--- src/rtl/regfile_pkg.sv ---
// Shared register-file constants and types for the hazard, bypass and writeback stages.
package regfile_pkg;

  localparam int ADDR_W   = 5;
  localparam int DATA_W   = 32;
  localparam int NUM_REGS = 2 ** ADDR_W;

  typedef logic [ADDR_W-1:0] reg_idx_t;
  typedef logic [DATA_W-1:0] reg_data_t;

  localparam reg_idx_t ZERO_REG = 5'd0;

  // True when an enabled write targets index idx; r0 never matches.
  function automatic logic write_hits(input logic en, input reg_idx_t wr, input reg_idx_t idx);
    return en && (wr != ZERO_REG) && (wr == idx);
  endfunction

endpackage

--- src/rtl/regfile_reg.sv ---
// Single register with write enable and asynchronous active-high clear.
module regfile_reg #(
  parameter int DATA_W = regfile_pkg::DATA_W
) (
  input  logic              clock,
  input  logic              reset,
  input  logic              en,
  input  logic [DATA_W-1:0] d,
  output logic [DATA_W-1:0] q
);

  always_ff @(posedge clock or posedge reset) begin
    if (reset) begin
      q <= '0;
    end else if (en) begin
      q <= d;
    end
  end

endmodule

--- src/rtl/regfile_32x32.sv ---
// 32 x 32-bit architectural register file: one-hot write decode, two combinational read ports.
// Optional same-cycle write-to-read forwarding is enabled by defining REGFILE_BYPASS_EN.
module regfile_32x32
  import regfile_pkg::*;
(
  input  logic              clock,
  input  logic              reset,
  input  logic              ctrl_writeEnable,
  input  logic [ADDR_W-1:0] ctrl_writeReg,
  input  logic [DATA_W-1:0] data_writeReg,
  input  logic [ADDR_W-1:0] ctrl_readRegA,
  input  logic [ADDR_W-1:0] ctrl_readRegB,
  output logic [DATA_W-1:0] data_readRegA,
  output logic [DATA_W-1:0] data_readRegB
);

  logic [NUM_REGS-1:1]             wr_sel;
  logic [NUM_REGS-1:0][DATA_W-1:0] regs;

  // Enable gates the decode first, so an unknown index with enable low selects nothing.
  always_comb begin
    wr_sel = '0;
    for (int i = 1; i < NUM_REGS; i++) begin
      wr_sel[i] = write_hits(ctrl_writeEnable, ctrl_writeReg, reg_idx_t'(i));
    end
  end

  assign regs[0] = '0;

  for (genvar g = 1; g < NUM_REGS; g++) begin : g_reg
    regfile_reg #(
      .DATA_W(DATA_W)
    ) u_reg (
      .clock(clock),
      .reset(reset),
      .en   (wr_sel[g]),
      .d    (data_writeReg),
      .q    (regs[g])
    );
  end

`ifdef REGFILE_BYPASS_EN
  logic byp_a;
  logic byp_b;

  // Forwarding is suppressed under reset so reads still show the cleared array.
  assign byp_a = !reset && write_hits(ctrl_writeEnable, ctrl_writeReg, ctrl_readRegA);
  assign byp_b = !reset && write_hits(ctrl_writeEnable, ctrl_writeReg, ctrl_readRegB);

  assign data_readRegA = byp_a ? data_writeReg : regs[ctrl_readRegA];
  assign data_readRegB = byp_b ? data_writeReg : regs[ctrl_readRegB];
`else
  assign data_readRegA = regs[ctrl_readRegA];
  assign data_readRegB = regs[ctrl_readRegB];
`endif

endmodule
--- config.mk ---
export PLATFORM = ihp-sg13g2
export DESIGN_NAME = regfile_32x32
export DESIGN_NICKNAME = d
export VERILOG_FILES = /design/src/rtl/regfile_pkg.sv /design/src/rtl/regfile_reg.sv /design/src/rtl/regfile_32x32.sv
export SDC_FILE = /design/constraint.sdc
export NUM_CORES = 2
export LEC_CHECK = 0
export BUFFER_PORTS_ARGS = -buffer_cell sg13g2_buf_2
export CAP_MARGIN = 0
export CORE_AREA = 22 22 573 576
export DETAILED_ROUTE_END_ITERATION = 8
export DIE_AREA = 0 0 595 598
export PLACE_DENSITY_LB_ADDON = 0.05
export SYNTH_ARGS = -nofsm -noshare
export SYNTH_HDL_FRONTEND = slang
export SYNTH_SLANG_ARGS = --single-unit
--- constraint.sdc ---
create_clock -name clock -period 28.2 [get_ports clock]
set_clock_uncertainty 0.2 [all_clocks]
set_input_delay 7.05 -clock clock [delete_from_list [all_inputs] [get_ports clock]]
set_output_delay 7.05 -clock clock [all_outputs]
set_load 0.01 [all_outputs]
Word level (Yosys, flattened, before mapping). Cells that the tools add are included.

Output and inout port bits: 64. Input bits: 50. Register bits: 992. Logic and storage cells: 101.

Reductions and logical operators: 33. Order comparisons: 2. Mux-type cells: 4. Equality and inequality tests: 31.

Operator list (count): $bmux 32 s5 (2); $eq 5x5->1 const B (16); $mux 32 (2); $eq 5x4->1 const B (8); $logic_and 1x1->1 (32); $eq 5x3->1 const B (4); $lt 5x6->1 const B (2); $eq 5x2->1 const B (2); $eq 5x1->1 const B (1); $reduce_bool 5->1 (1).

Longest topological paths before layout.
Depth after elaboration: 3. Gate-level depth with buffers: 9. Depth with buffers taken out: 5.

By module. A second synthesis with hierarchy kept.

Cell total of the unflattened synthesis: 3486. Area, all modules: 102082.6 um^2.

Modules (own cells, without submodules): regfile_reg (times used 31, area each 2338.8 um^2, cells an instance 69, seq. area each 1567.6 um^2); regfile_32x32 (times used 1, area each 29581.0 um^2, cells an instance 1347, seq. area each 0.0 um^2).

Worst setup path before layout. Ideal clock, no wire load.

Path type: input to output. Start point: in ctrl_readRegB[0]. End point: out data_readRegB[20]. Slack: 13.036 ns. Arrival time: 7.914 ns. Required time: 20.950 ns. Stages: 7. Buffers on the path: 3. Cells stage by stage: buf_4 buf_8 buf_4 mux4_1 mux2_1 a22oi_1 nand2_1.

Cells in the longest elaborated chain, start to end: 2.

RTL lines: start: declaration (RTL line regfile_32x32.sv:12) `input logic [ADDR_W-1:0] ctrl_readRegB,`; $bmux 32 s5 (RTL line regfile_32x32.sv:54) `assign data_readRegB = regs[ctrl_readRegB];`; $mux 32 (not written as such) (RTL line regfile_32x32.sv:54); end: declaration (RTL line regfile_32x32.sv:14) `output logic [DATA_W-1:0] data_readRegB`.

Every way passes these cells. The select of a mux whose other input is x is not followed.

Worst setup path in the final report.
Start point: in ctrl_readRegA[2]. End point: out data_readRegA[22].

Cells in the longest elaborated chain, start to end: 2.

RTL lines: start: declaration (RTL line regfile_32x32.sv:11) `input logic [ADDR_W-1:0] ctrl_readRegA,`; $bmux 32 s5 (RTL line regfile_32x32.sv:53) `assign data_readRegA = regs[ctrl_readRegA];`; $mux 32 (not written as such) (RTL line regfile_32x32.sv:53); end: declaration (RTL line regfile_32x32.sv:13) `output logic [DATA_W-1:0] data_readRegA,`.

Every way passes these cells. The select of a mux whose other input is x is not followed.

==> run metrics <==
Overflow after GRT 0; leading registers by flop count g.u_reg.q: 992 flops; synthesized area 99,700 sq um; Tot GR Track Use 10.1%; sequential area share after synthesis 48.8%; Core ar. 304,000 sq um; Syn Nets 3,641; FILL cells 18,200; Clock Pin Slew Worst Setup and Hold Paths 20 ps; clk buf depth 4; CP max FO 8; Leak 13,100 nW; CTS Root Cell buf_16; Largest register FFs 992; Post-Syn Area per Cell 27.8 sq um; Final period util 62.1%; #FFs+latches synth 992; crit start category input pin; first-pass GRT wire length 386,000 um; number of global-route vias before repair 36,600; share of the synthesized area in the top cell type 48.8%; largest net degree at the start of global routing 17; die footprint 356,000 sq um; status finished, violations left; Fin Setup TNS 0 ps; commonest non-fill, non-tap cell in the layout mux2_1; number of distinct library cells after synthesis 31; reg2reg setup slack 27,530 ps; cts repair resizes 0; Metal4 Routed Length 3780 um; max-fanout violation count 2; CP Capture Type output pin; vias per inst 8.15; most frequent cells in the layout mux2_1 (1,167), dfrbpq_1 (992), buf_1 (684), mux4_1 (474), buf_16 (177); vias 33,500; Avg WL per Cell 69.6 um; failing checks fanout limit; RSZ-0062 raised after global routing false; Hold WC Path Type reg2reg; Antenna Nets Post-Route 0; I/O Pins 114; Metal3 WL post-DR 141,000 um; wire length on Metal2 141,000 um; Iter 0 DRT Violations 1,887; # hold bufs at CTS 0; Tmin final 17,520 ps; Layout Cells excl Fill 4,109; Setup Crit Path Kind in2out; Biggest register g.u_reg.q; die height 598 um; initial core utilization 32.8%; CTS Sinks 992; cells after synthesis 3,591; Die W 595 um; worst slew pin tran 1110 ps; Clk Latency, worst-skew pair 430 ps; # rows 146; cts bufs inserted 173; Max VDD drop 0.000910 V; final setup fails 0; P per Cell Area 41.0 nW/um^2; Layout Nets 4,149; Syn-to-layout area delta 6.89%; Critical Path AT 10,270 ps; max_slew headroom 55.9%; initial antenna violation count 6; DRC Markers 0; final hold vios 0; placed insts 3,924; drt pass-1 iters 5; Required @ worst endpoint 20,950 ps; CTS tree done; hpwl dp 212,000 um; Ys Warns 1; Primary FF master, synth dfrbpq_1; fmax 57.1 MHz; post-CTS setup buffer count 0; max-capacitance violation count 0; share of cells above drive strength 1 7.68%; # Taps 0; post-synth top area cell dfrbpq_1; routability cong. 0.497; total detailed-routing wirelength 286,000 um; Max Slew Vio Count 0; buffers added on ports 113; synth top area cells dfrbpq_1 (49%), mux2_1 (21%), mux4_1 (18%); H-tree depth 5
==> per-stage QoR <==
step	util, %	hold slack, ps	area (sq um)	total power, mW	setup WS [ps]
after global placement	32.4	118	98500	2.97	10710
final	35.1	126	107000	4.37	10680
after detailed placement	32.4	121	98500	2.98	10610
after global routing	35.1	136	107000	4.49	10430
after CTS	35.1	130	107000	4.37	10610
after floorplan	-	108	99700	2.93	4130
==> cells in the mapped netlist, types with 8 or more instances <==
master	number
a21oi_1	14
a221oi_1	20
a22oi_1	151
and2_1	13
buf_1	140
buf_16	17
buf_2	76
buf_4	81
buf_8	150
dfrbpq_1	992
mux2_1	1167
mux4_1	474
nand2_1	129
nand2b_1	14
nor2_1	27
nor2_2	8
nor2b_1	13
o21ai_1	66
==> worst max-delay path: stages <==
cell     delay [ps]
buf_2           140
buf_1           260
buf_1           240
buf_1           320
buf_1           350
buf_1           290
buf_1           210
buf_1           260
buf_1           340
mux4_1          310
mux4_1          200
nand2_1          60
nand2_1          90
buf_2           120
==> where the power goes <==
part | switching (mW) | internal [mW]
logic | 0.225 | 0.337
registers | 0.144 | 2.26
clock network | 0.476 | 0.914
==> cell families (layout without fill, tap and decap cells) <==
logic type	after synthesis	in the layout	share of synthesized area (%)
AOI/OAI and AO/OA	253	253	2.69
buffers and inverters	471	981	7.25
DFF	992	992	48.8
muxes	1643	1643	39.4
other	0	8	0
and+or+nand+nor	232	232	1.90
==> metal layers <==
metal | up-vias | track usage, % | part of all wire (%)
Metal5 | - | 0.0227 | 0.10
Metal4 | 28 | 0.0988 | 1.3
Metal3 | 457 | 18.2 | 49
Metal2 | 17000 | 22.5 | 49
Metal1 | 16000 | - | -
==> cell type report <==
| cell class | count | area (sq um) | share of cell area (%) |
|---|---|---|---|
| clock buffer | 177 | 8030 | 7.54 |
| antenna | 8 | 43.5 | 0.0409 |
| timing repair buffer | 797 | 5990 | 5.62 |
| sequential | 992 | 48600 | 45.6 |
| multi-input combinational | 2128 | 43900 | 41.2 |
| inverter | 7 | 39.9 | 0.0375 |
==> final timing paths <==
| kind | start | endpoint | cells past startpoint |
|---|---|---|---|
| max reg2reg | g_reg[15].u_reg.q[12]$_DFFE_PP0P_ | g_reg[15].u_reg.q[12]$_DFFE_PP0P_ | 1 |
| max | ctrl_readRegA[2] | data_readRegA[22] | 14 |
| min reg2reg | g_reg[27].u_reg.q[2]$_DFFE_PP0P_ | g_reg[27].u_reg.q[2]$_DFFE_PP0P_ | 1 |
| min | g_reg[27].u_reg.q[2]$_DFFE_PP0P_ | g_reg[27].u_reg.q[2]$_DFFE_PP0P_ | 1 |
| min in group asynchronous | reset | g_reg[19].u_reg.q[28]$_DFFE_PP0P_ | 2 |
| max in group asynchronous | reset | g_reg[12].u_reg.q[6]$_DFFE_PP0P_ | 12 |
(Power assumes the default switching activity.)
